--- src/rtl/div_arbiter.sv ---
// div_arbiter: round-robin arbiter sharing one iterative divider between two requesters.
// Define DIV_ZERO_CHECK_EN to answer zero divisors locally with all-ones and rsp_err.
module div_arbiter #(
  parameter int DATA_WIDTH = 6
) (
  input  logic                  CLK,
  input  logic                  RST,
  input  logic                  req0,
  input  logic [DATA_WIDTH-1:0] op1_0,
  input  logic [DATA_WIDTH-1:0] op2_0,
  input  logic                  req1,
  input  logic [DATA_WIDTH-1:0] op1_1,
  input  logic [DATA_WIDTH-1:0] op2_1,
  output logic                  gnt0,
  output logic                  gnt1,
  output logic                  rsp_valid0,
  output logic                  rsp_valid1,
  output logic [DATA_WIDTH-1:0] rsp_result,
  output logic                  rsp_err,
  output logic                  busy,
  output logic                  div_start,
  output logic [DATA_WIDTH-1:0] div_op1,
  output logic [DATA_WIDTH-1:0] div_op2,
  input  logic [DATA_WIDTH-1:0] div_result,
  input  logic                  div_done
);
  typedef enum logic [1:0] {IDLE, ISSUE, WAIT, RESP} state_t;
  state_t state_q, state_d;
  logic owner_q, owner_d, prio_q, prio_d, err_q, err_d, win, zero;
  logic [DATA_WIDTH-1:0] op1_q, op1_d, op2_q, op2_d, res_q, res_d;
`ifdef DIV_ZERO_CHECK_EN
  assign zero = op2_q == '0;
`else
  assign zero = 1'b0;
`endif
  // prio_q high means requester 1 wins a tie
  assign win = (req0 && req1) ? prio_q : req1;
  always_comb begin
    state_d = state_q;
    owner_d = owner_q;
    prio_d  = prio_q;
    err_d   = err_q;
    op1_d   = op1_q;
    op2_d   = op2_q;
    res_d   = res_q;
    case (state_q)
      IDLE: if (req0 || req1) begin
        owner_d = win;
        op1_d   = win ? op1_1 : op1_0;
        op2_d   = win ? op2_1 : op2_0;
        err_d   = 1'b0;
        state_d = ISSUE;
      end
      ISSUE: begin
        state_d = zero ? RESP : WAIT;
        res_d   = zero ? '1 : res_q;
        err_d   = zero;
      end
      WAIT: if (div_done) begin
        res_d   = div_result;
        state_d = RESP;
      end
      default: begin
        prio_d  = ~owner_q;
        state_d = IDLE;
      end
    endcase
  end
  always_ff @(posedge CLK) begin
    if (RST) begin
      state_q <= IDLE;
      owner_q <= 1'b0;
      prio_q  <= 1'b0;
      err_q   <= 1'b0;
      op1_q   <= '0;
      op2_q   <= '0;
      res_q   <= '0;
    end else begin
      state_q <= state_d;
      owner_q <= owner_d;
      prio_q  <= prio_d;
      err_q   <= err_d;
      op1_q   <= op1_d;
      op2_q   <= op2_d;
      res_q   <= res_d;
    end
  end
  assign gnt0       = state_q == ISSUE && !owner_q;
  assign gnt1       = state_q == ISSUE && owner_q;
  assign div_start  = state_q == ISSUE && !zero;
  assign rsp_valid0 = state_q == RESP && !owner_q;
  assign rsp_valid1 = state_q == RESP && owner_q;
  assign rsp_err    = state_q == RESP && err_q;
  assign busy       = state_q != IDLE;
  assign rsp_result = res_q;
  assign div_op1    = op1_q;
  assign div_op2    = op2_q;
endmodule
--- config.mk ---
export PLATFORM = asap7
export DESIGN_NAME = div_arbiter
export DESIGN_NICKNAME = d
export VERILOG_FILES = /design/src/rtl/div_arbiter.sv
export SDC_FILE = /design/constraint.sdc
export NUM_CORES = 1
export LEC_CHECK = 0
export BUFFER_PORTS_ARGS = -buffer_cell BUFx4_ASAP7_75t_R
export CORE_MARGIN = 2.5
export CORE_UTILIZATION = 40
export CORNER = TC
export DETAILED_ROUTE_END_ITERATION = 12
export PLACE_DENSITY_LB_ADDON = 0.1
export SKIP_LAST_GASP = 1
export SYNTH_ARGS = -nofsm -noshare
export SYNTH_HDL_FRONTEND = slang
export SYNTH_SLANG_ARGS = --single-unit
--- constraint.sdc ---
# times in ps, capacitances in fF
create_clock -name CLK -period 210 [get_ports CLK]
set_input_delay 31.5 -clock CLK [delete_from_list [all_inputs] [get_ports CLK]]
set_output_delay 31.5 -clock CLK [all_outputs]
set_load 0.5 [all_outputs]
==> metrics.md, run 1 <==
| Metric | Value |
|---|---|
| Result of the run | `finished, violations left` |
| Failing checks | `negative setup slack` |
| Clock tree from TritonCTS | `done` |
| Aggregate negative setup slack | `-193.6 ps` |
| Pins Over Slew Limit | `0` |
| Worst supply voltage drop on vdd | `3189 uV` |
| Fmax achieved | `4.328 GHz` |
| Total leakage power | `24.34 nW` |
| Arrival time of the worst setup path | `200 ps` |
| Hold violation count in the final report | `0` |
| Routability cong. | `roughly 0.50` |
| Post-synthesis register bit count | `22` |
| Die extent in y | `11.73 um` |
| Final setup violation count | `18` |
| Area of the die | `137.6 um^2` |
| Clk Latency, worst-skew pair | `47 ps` |
| Grt total ovfl | `0` |
| Number of top-level design ports | `60` |
| Total GRT Usage | `0.04442` |
| Drt first-iter violations | `14` |
| Required @ worst endpoint | `179 ps` |
| Power density over cell area | `roughly 13000 nW/um^2` |
| Routed wire length on M4 | `between 60 and 70 um` |
| Cell area after layout | `26.65 um^2` |
| Period utilisation layout | `1.100` |
| Max-Slew Margin vs Limit | `0.8165` |
| Hold WC Path Type | `input pin to register` |
| Total wirelength of the detailed-routed design | `514 um` |
| Synthesized instance count | `140` |
| Detailed Routing Iterations Pass 1 | `2` |
| Max clock buf depth | `2` |
| H-tree lvl count | `1` |
| Pin count of the biggest net entering global routing | `26` |
| Slew @ Worst Pin | `58.71 ps` |
| Syn. warnings | `1` |
| Commonest non-fill, non-tap cells in the layout | `BUFx4 (53), INVx1 (23), DFFHQNx1 (22), OA21x2 (14)` |
| Post-route DRC violation count | `0` |
| Type of the worst setup path | `register to output pin` |
| Net count of the mapped netlist | `175` |
| Min Clock Period, post-route | `231.1 ps` |
| Post-CTS clock slew at the launch and capture registers of the worst setup and hold paths | `~38 ps` |
| Post-DP Area | `25.02 um^2` |
| RSZ-0062 raised after global routing | `true` |
| Via-per-instance ratio | `6.023` |
| Layout area overhead | `47.06%` |
| Number of inserted filler cells in the final layout | `231` |
| Endpoint kind of the worst setup timing path | `output pin` |
| Via total after detailed routing | `1542` |
| Routed wire length on M3 | `220 um` |
| M2 wire length | `181 um` |
| TritonCTS Sinks | `22` |
| Number of diodes added for antenna fixing | `0` |
| FF+latch area | `6.415 um^2` |
| Core Util, Final | `0.6192` |
| Critical path peak fanout | `3` |
| Antenna-violating nets left | `0` |
| Fraction of final layout cells sized beyond drive strength 1 | `0.5288` |
| Most common library cell in the layout ignoring fill and taps | `BUFx4` |
| Syn avg cell area | `0.1295 um^2` |
| Crit path launch type | `register` |
| Number of nets in the layout | `~240` |
| First-pass GRT wire length | `775 um` |
| Worst Slack Setup Final | `-21.06 ps` |
| Num CTS Buffers | `3` |
| Initial core utilization | `0.4211` |
| Area inside the core boundary | `43.04 um^2` |
| Sequential element share of the synthesized area | `0.3540` |
| Per-cell routed wire length | `2.008 um` |
| Cell Area, Synth | `18.12 um^2` |
| Number of max-cap violations | `0` |
| Vias in the first global route | `1540` |
| Port Buffer Count | `58` |
| Number of distinct library cells after synthesis | `22` |
| Final HPWL DP | `407 um` |
| Row cnt | `24` |
| Clk_skew | `3.525 ps` |
| Root Driver | `BUFx2` |
| Horiz. Die Dim | `11.73 um` |
| Footprint of the multi-input gates | `9.506 um^2` |
## what timing repair did
| item | 4_1_cts | 5_1_grt |
|---|---|---|
| cloned | 0 | 1 |
| pin swaps | 2 | 3 |
| setup buffers | 9 | 0 |
| resized for setup | 11 | 8 |
| hold buffers | 0 | 0 |
| endpoints found under the setup margin | 6 | 25 |
## final timing paths
kind	from	to	slack [ps]	cells past startpoint
worst max register to register	state_q[1]	div_op1[0]	-12	7
worst max-delay path	state_q[0]	rsp_valid1	-21	4
worst min-delay path	op1_0[1]	div_op1[1]	7	3
worst min register to register	div_op1[3]	div_op1[3]	60	1
## per-layer routing
| layer | share of wire | global-route usage | up-vias |
|---|---|---|---|
| M1 | - | - | 616 |
| M2 | 0.35 | 0.08785 | 792 |
| M3 | 0.43 | 0.07790 | 100 |
| M4 | 0.12 | 0.02925 | 34 |
| M5 | 0.091 | 0.02420 | 0 |
| M6 | 0 | 0 | 0 |
| M7 | 0 | 0 | - |
## final cells by class
cell class | instances | area share
clock buffer | 4 | 0.01258
inverter | 26 | 0.04540
multi-input combinational | 80 | 0.3567
sequential | 22 | 0.2407
tap | 48 | 0.05252
tie | 1 | 0.001641
timing repair buffer | 75 | 0.2905
## worst max-delay path, cell delays in order, from the launching register on
cell,delay [ps]
DFFHQNx1,63
BUFx3,26
OR3x1,32
INVx1,13
BUFx4f,17
## flip-flops by register name, summed over array words and instances, names as in the netlist
signal and count:
div_op2 6, state_q 2, prio_q 1, owner_q 1, rsp_result 6, div_op1 6
## cells in the mapped netlist (all sizes together)
cell type / number / area, um^2
AND2: 3 / 0.3208
AND3: 6 / 0.5249
AO21: 2 / 0.1750
AOI21: 1 / 0.1166
AOI221: 12 / 2.449
BUF: 11 / 1.094
DFFHQN: 22 / 6.415
INV: 26 / 1.152
NAND2: 13 / 1.196
OA21: 14 / 1.429
OA211: 7 / 0.8165
OAI21: 13 / 1.516
OR2: 1 / 0.08748
OR3: 2 / 0.1750
OR4: 6 / 0.6124
TIELO: 1 / 0.04374
## through the flow
step | instances | power, mW | worst slack, ps | hold slack [ps]
final | 256 | 0.3569 | -21.06 | 7.478
after global routing | 256 | 0.3690 | -29.46 | 5.282
after CTS | 255 | 0.3534 | -21.65 | 5.786
after detailed placement | 242 | 0.2847 | 22.19 | 60.50
after global placement | 242 | 0.2834 | 25.00 | 60.97
after floorplan | 140 | 0.2332 | 12.59 | 29.61
## power breakdown
| part | total (mW) | internal [mW] | switching, mW |
|---|---|---|---|
| logic | 0.142 | 0.0843 | 0.0581 |
| registers | 0.153 | 0.144 | 0.00900 |
| clock network | 0.0616 | 0.0235 | 0.0381 |
| total | 0.357 | 0.252 | 0.105 |
## kinds of logic after synthesis
logic type      count (synthesis)  share of synthesized area
flops                          22                     0.3540
simple gates                   31                     0.1609
buf+inv                        37                     0.1239
compound gates                 49                     0.3588
other cells                     1                   0.002414
Power figures use the tool's default switching activity.
==> run 2: changes to the inputs <==
- ABC_AREA: unset -> 1
==> run 2 against run 1 <==
Critical endpoint is now rsp_valid0; register-to-register slack improved by 8 ps; maximum frequency decreased by 3.9%; the flow still finishes with violations (negative setup slack); clock power increased by 3%; largest cell class unchanged; worst setup slack lost 9.4 ps; highest routed layer unchanged; worst hold slack worse by 5.0 ps.
==> metrics.md, run 2 <==
| Metric | Value |
|---|---|
| Horiz. Die Dim | `12.02 um` |
| Row cnt | `25` |
| H-tree lvl count | `1` |
| Result of the run | `finished, violations left` |
| Antenna-violating nets left | `0` |
| Worst Slack Setup Final | `-30.47 ps` |
| CP max-delay cell | `DFFHQNx1` |
| TritonCTS Sinks | `22` |
| Port Buffer Count | `58` |
| Combinational power share | `0.394` |
| Clk Latency, worst-skew pair | `49 ps` |
| Top post-synthesis cells by area | `DFFHQNx1 (33%), AOI21x1 (18%), NAND2x1 (10%)` |
| Share of power burned in registers | `0.423` |
| Via-per-instance ratio | `5.362` |
| Leading post-synthesis cells by instance count | `INVx1 (34), AOI21x1 (31), NAND2x1 (23), DFFHQNx1 (22), NOR2x1 (16)` |
| Most common library cell in the layout ignoring fill and taps | `BUFx4` |
| M2 wire length | `183 um` |
| Count leader, synth | `INVx1` |
| Worst supply voltage drop on vdd | `between 3000 and 4000 uV` |
| Total wirelength of the detailed-routed design | `505 um` |
| First-pass GRT wire length | `771 um` |
| Worst setup path startpoint | `state_q[1]` |
| Proportion of total power due to net switching | `0.3270` |
| Clock tree from TritonCTS | `done` |
| Syn avg cell area | `0.1166 um^2` |
| Critical path's largest stage delay | `72 ps` |
| Crit path launch type | `register` |
| Reg2reg setup slack | `-4 ps` |
| Power density over cell area | `12440 nW/um^2` |
| Hold_buf cts | `0` |
| Die extent in y | `12.02 um` |
| Share of flip-flops with an asynchronous set or reset | `0` |
| Pin count of the biggest net entering global routing | `15` |
| Number of buffers and inverters on the critical path | `3` |
| Fmax achieved | `between 4 and 5 GHz` |
| Num CTS Buffers | `3` |
| Clock power share | `0.183` |
| Switch Pwr | `between 0.1 and 0.15 mW` |
| Initial core utilization | `0.4192` |
| Worst reg-to-reg path cell count | `6` |
| Min Clock Period, post-route | `about 240 ps` |
| Number of nets in the layout | `~270` |
| Arrival time of the worst setup path | `209 ps` |
| Sequence of cells on the critical path | `BUFx3, OR3x1, INVx1, BUFx4f` |
| Area share of the largest cell type after synthesis | `0.3254` |
| Endpoint kind of the worst setup timing path | `output pin` |
| Syn. warnings | `1` |
| Number of inserted filler cells in the final layout | `270` |
| Final setup violation count | `15` |
| Critical register-to-register path endpoint | `div_op2[2]` |
| Via total after detailed routing | `1539` |
| Smallest hold slack | `roughly 2.4 ps` |
| Cell-internal power | `0.2327 mW` |
| Type of the worst setup path | `register to output pin` |
| Synthesized instance count | `169` |
| Number of top-level design ports | `60` |
| Root Driver | `BUFx2` |
| Max clock buf depth | `2` |
| Grt total ovfl | `0` |
| Per-cell routed wire length | `1.760 um` |
| Number of gates on the worst path with buffers counted | `4` |
| Total GRT Usage | `0.04139` |
| Number of diodes added for antenna fixing | `0` |
| Post-synth top flop | `DFFHQNx1` |
| Routability cong. | `0.5316` |
| Startpoint of the lowest-slack register-to-register path | `state_q[1]` |
| Slew @ Worst Pin | `89.94 ps` |
| Layout area overhead | `40.98%` |
| Critical path peak fanout | `5` |
| Sequential element share of the synthesized area | `0.3254` |
| RSZ-0062 raised after global routing | `true` |
| Clk_skew | `4.234 ps` |
| Routed wire length on M3 | `222 um` |
| Commonest non-fill, non-tap cells in the layout | `BUFx4 (52), INVx1 (32), AOI21x1 (31), NAND2x1 (22), DFFHQNx1 (22)` |
| Drt first-iter violations | `20` |
| Pins Over Slew Limit | `0` |
| Vias in the first global route | `1515` |
| Top delay family on crit path | `flip-flops` |
| Hold violation count in the final report | `0` |
| Detailed Routing Iterations Pass 1 | `2` |
| Placement-stage worst setup slack | `~7.3 ps` |
| Routed wire length on M4 | `61 um` |
| Post-synthesis register bit count | `22` |
| Final HPWL DP | `approximately 420 um` |
| Synth area leader | `DFFHQNx1` |
| Failing checks | `negative setup slack` |
| Cell Area, Synth | `19.71 um^2` |
| Core Util, Final | `0.5910` |
| Net count of the mapped netlist | `~200` |
| Number of distinct library cells after synthesis | `22` |
| Fraction of final layout cells sized beyond drive strength 1 | `0.3713` |
| Number of max-cap violations | `0` |
| Post-CTS clock slew at the launch and capture registers of the worst setup and hold paths | `40 ps` |
| Max-Slew Margin vs Limit | `0.7189` |
| Area of the die | `144.5 um^2` |
| Min-Delay Startpoint | `RST` |
| Total leakage power | `24.97 nW` |
| Period utilisation layout | `1.145` |
| Post-route DRC violation count | `0` |
| Required @ worst endpoint | `roughly 180 ps` |
| Area inside the core boundary | `47.02 um^2` |
| Hold endpoint | `owner_q` |
| Hold WC Path Type | `input pin to register` |
| Hold path depth | `2` |
## run 2: power by group through the flow
| stage | Combinational, mW | Clock [mW] | Sequential [mW] |
|---|---|---|---|
| 4_1_cts | 0.129 | 0.0638 | 0.146 |
| 3_3_place_gp | 0.122 | 0 | 0.152 |
| 5_1_grt | 0.144 | 0.0679 | 0.147 |
| 3_5_place_dp | 0.123 | 0 | 0.153 |
| 6_report | 0.136 | 0.0634 | 0.146 |
| 2_1_floorplan | 0.0826 | 0 | 0.151 |
## run 2: area by class of cell
type	count	area, um^2	area share
Clock buffer	4	0.3353	0.01207
Tap cell	50	1.458	0.05247
Sequential cell	22	6.415	0.2308
Multi-Input combinational cell	99	10.22	0.3678
Timing Repair inverter	1	0.08748	0.003148
Inverter	36	1.677	0.06034
Timing Repair Buffer	74	7.552	0.2718
Tie cell	1	0.04374	0.001574
## run 2: what timing repair did
item / 4_1_cts / 5_1_grt
resized for setup: 7 / 9
pin swaps: 2 / 15
endpoints found under the setup margin: 6 / 18
setup buffers: 4 / 6
hold endpoints to repair: 0 / 0
cloned: 0 / 2
## run 2: metrics by stage
stage,power (mW),std cells,TNS (ps),instance area (um^2)
floorplan,0.2340,169,0,19.71
global placement,0.2744,272,0,26.21
detailed placement,0.2759,272,0,26.21
CTS,0.3393,280,-105.4,27.02
global route,0.3588,287,-301.8,27.79
finish,0.3457,287,-132.2,27.79
## run 2: worst max-delay path by stage
stage,endpoint,slack [ps]
final,rsp_valid0,-30
after global routing,rsp_valid0,-39
after CTS,rsp_valid0,-30
after detailed placement,rsp_result[4],7
after global placement,rsp_result[5],11
after floorplan,div_op1[3],11
## run 2: cells by family after synthesis
| logic type | Yosys count | share of synthesized area |
|---|---|---|
| AOI/OAI and AO/OA | 50 | 0.2899 |
| and+or+nand+nor | 49 | 0.2256 |
| buffers and inverters | 47 | 0.1568 |
| DFF | 22 | 0.3254 |
| other | 1 | 0.002219 |
## run 2: per-layer routing
layer,track usage,part of all wire,vias up
M1,-,-,651
M2,0.07687,0.36,772
M3,0.07912,0.44,83
M4,0.02892,0.12,33
M5,0.01793,0.073,0
M6,0,0,0
M7,0,0,-
==> run 3: changes to the inputs <==
- GPL_TIMING_DRIVEN: unset -> 0
- MAX_ROUTING_LAYER: unset -> M5
- PLACE_DENSITY_LB_ADDON: 0.1 -> 0.08
==> run 3 against run 2 <==
The run still ends with negative setup slack unresolved; cell count is 3.5% higher; combinational power is 20% higher; critical path depth stayed put; flip-flop and latch count stayed put; clock-buffer cell count is 1 lower; worst hold slack better by 1.9 ps; final area is 7.3% higher; utilization is 4.3 points higher; largest cell class unchanged; power is 5.7% higher; sequential share of layout area is 1.5 points lower; first-iteration DRC count is 30% lower.
==> metrics.md, run 3 (synthesis results as in run 2) <==
| Metric | Value |
|---|---|
| Result of the run | `finished, violations left` |
| Failing checks | `negative setup slack` |
| Max-Slew Margin vs Limit | `0.8196` |
| Slew @ Worst Pin | `57.74 ps` |
| Port Buffer Count | `56` |
| TritonCTS Sinks | `22` |
| Number of max-cap violations | `0` |
| Detailed Routing Iterations Pass 1 | `2` |
| Vias in the first global route | `1618` |
| Area inside the core boundary | `between 40 and 50 um^2` |
| Number of nets in the layout | `around 280` |
| Count of placed standard cells including taps | `around 280` |
| Antenna-violating nets left | `0` |
| Commonest non-fill, non-tap cells in the layout | `BUFx4 (52), INVx1 (32), AOI21x1 (31), NAND2x1 (22), DFFHQNx1 (21)` |
| Arrival time of the worst setup path | `~210 ps` |
| Min Clock Period, post-route | `approximately 240 ps` |
| Die extent in y | `between 10 and 15 um` |
| Pin count of the biggest net entering global routing | `14` |
| Horiz. Die Dim | `12.02 um` |
| Routed wire length on M4 | `52 um` |
| Fraction of final layout cells sized beyond drive strength 1 | `0.4008` |
| Most common library cell in the layout ignoring fill and taps | `BUFx4` |
| First-pass GRT wire length | `810 um` |
| Final setup violation count | `19` |
| Routability cong. | `0.5662` |
| Post-CTS clock slew at the launch and capture registers of the worst setup and hold paths | `41 ps` |
| Post-route DRC violation count | `0` |
| Total leakage power | `28.59 nW` |
| Total wirelength of the detailed-routed design | `approximately 500 um` |
| Worst Slack Setup Final | `-26.80 ps` |
| Clk Latency, worst-skew pair | `49 ps` |
| Routed wire length on M3 | `218 um` |
| Initial core utilization | `0.4192` |
| Placement-stage worst setup slack | `-3.455 ps` |
| Total GRT Usage | `0.05601` |
| Per-cell routed wire length | `1.704 um` |
| Grt total ovfl | `0` |
| Number of top-level design ports | `60` |
| Drt first-iter violations | `14` |
| Clock tree from TritonCTS | `done` |
| Fmax achieved | `4.223 GHz` |
| Number of diodes added for antenna fixing | `0` |
| Smallest hold slack | `4.331 ps` |
| Row cnt | `25` |
| Via total after detailed routing | `1546` |
| Power Total | `approximately 0.37 mW` |
| Final HPWL DP | `410.3 um` |
| Root Driver | `BUFx2` |
| H-tree lvl count | `1` |
| Type of the worst setup path | `register to output pin` |
| M2 wire length | `between 150 and 200 um` |
| Clk_skew | `4.478 ps` |
| Pins Over Slew Limit | `0` |
| RSZ-0062 raised after global routing | `true` |
| Via-per-instance ratio | `around 5.2` |
| Critical path peak fanout | `4` |
| Num CTS Buffers | `3` |
| Area of the die | `144.5 um^2` |
| Layout area overhead | `51.26%` |
| Hold violation count in the final report | `0` |
| Endpoint kind of the worst setup timing path | `output pin` |
| Period utilisation layout | `1.128` |
| Crit path launch type | `register` |
| Hold WC Path Type | `input pin to register` |
| Max clock buf depth | `2` |
| Power density over cell area | `12250 nW/um^2` |
| Final std cells w/o fill | `297` |
| Worst supply voltage drop on vdd | `3400 uV` |
| Required @ worst endpoint | `179 ps` |
| Hold_buf cts | `0` |
==> run 3: changes by cell type in the layout (fill, tap and decap cells not counted), sizes merged <==
cell / delta
BUF: +10
==> run 3: final cells by class <==
type	count	area [um^2]
well taps	50	1.458
tie cells	1	0.04374
multi-input cells	99	10.22
inverters	36	1.691
flip-flops and latches	22	6.430
plain buffers	11	1.589
clock buffers	3	0.2187
clock inverters	1	0.07290
repair buffers	74	8.092
fillers	260	17.20
==> run 3: stage by stage <==
| step | cell area (um^2) | util | TNS (ps) |
|---|---|---|---|
| final | 29.82 | 0.6341 | -344.2 |
| after global routing | 29.82 | 0.6341 | -506.0 |
| after CTS | 29.20 | 0.6211 | -123.4 |
| after detailed placement | 26.89 | 0.5718 | -28.60 |
| after global placement | 26.89 | 0.5718 | -21.91 |
| after floorplan | 19.71 | - | 0 |
==> run 3: worst max-delay path, cell delays in order, from the launching register on <==
cell	delay [ps]
DFFHQNx2	74
BUFx6f	25
OR3x1	29
INVx1	11
BUFx4f	17
==> run 3: worst paths after layout <==
check | from | endpoint | slack [ps] | depth (start not counted)
hold reg to reg | prio_q | prio_q | 61 | 1
hold / removal | RST | rsp_result[4] | 4 | 2
setup reg to reg | state_q[1] | div_op2[0] | -20 | 9
setup / recovery | state_q[0] | rsp_valid0 | -27 | 4
==> run 3: power by group <==
group	internal [mW]	leakage (nW)	switching, mW
Combinational	0.0898	23.3	0.0728
Clock	0.0169	0.281	0.0403
Sequential	0.141	4.99	0.00445
Total	0.248	28.6	0.118
==> run 3: routing by layer <==
layer	part of all wire	track usage
M4	0.10	0.02568
M3	0.43	0.07891
M7	0	-
M5	0.10	0.02565
M6	0	-
M2	0.36	0.08188
==> run 3: what timing repair did <==
item                                    in CTS  in global routing
cloned                                       2                  0
endpoints found under the setup margin      16                 25
setup buffers                               13                  3
resized for setup                           18                  8
pin swaps                                   11                  7
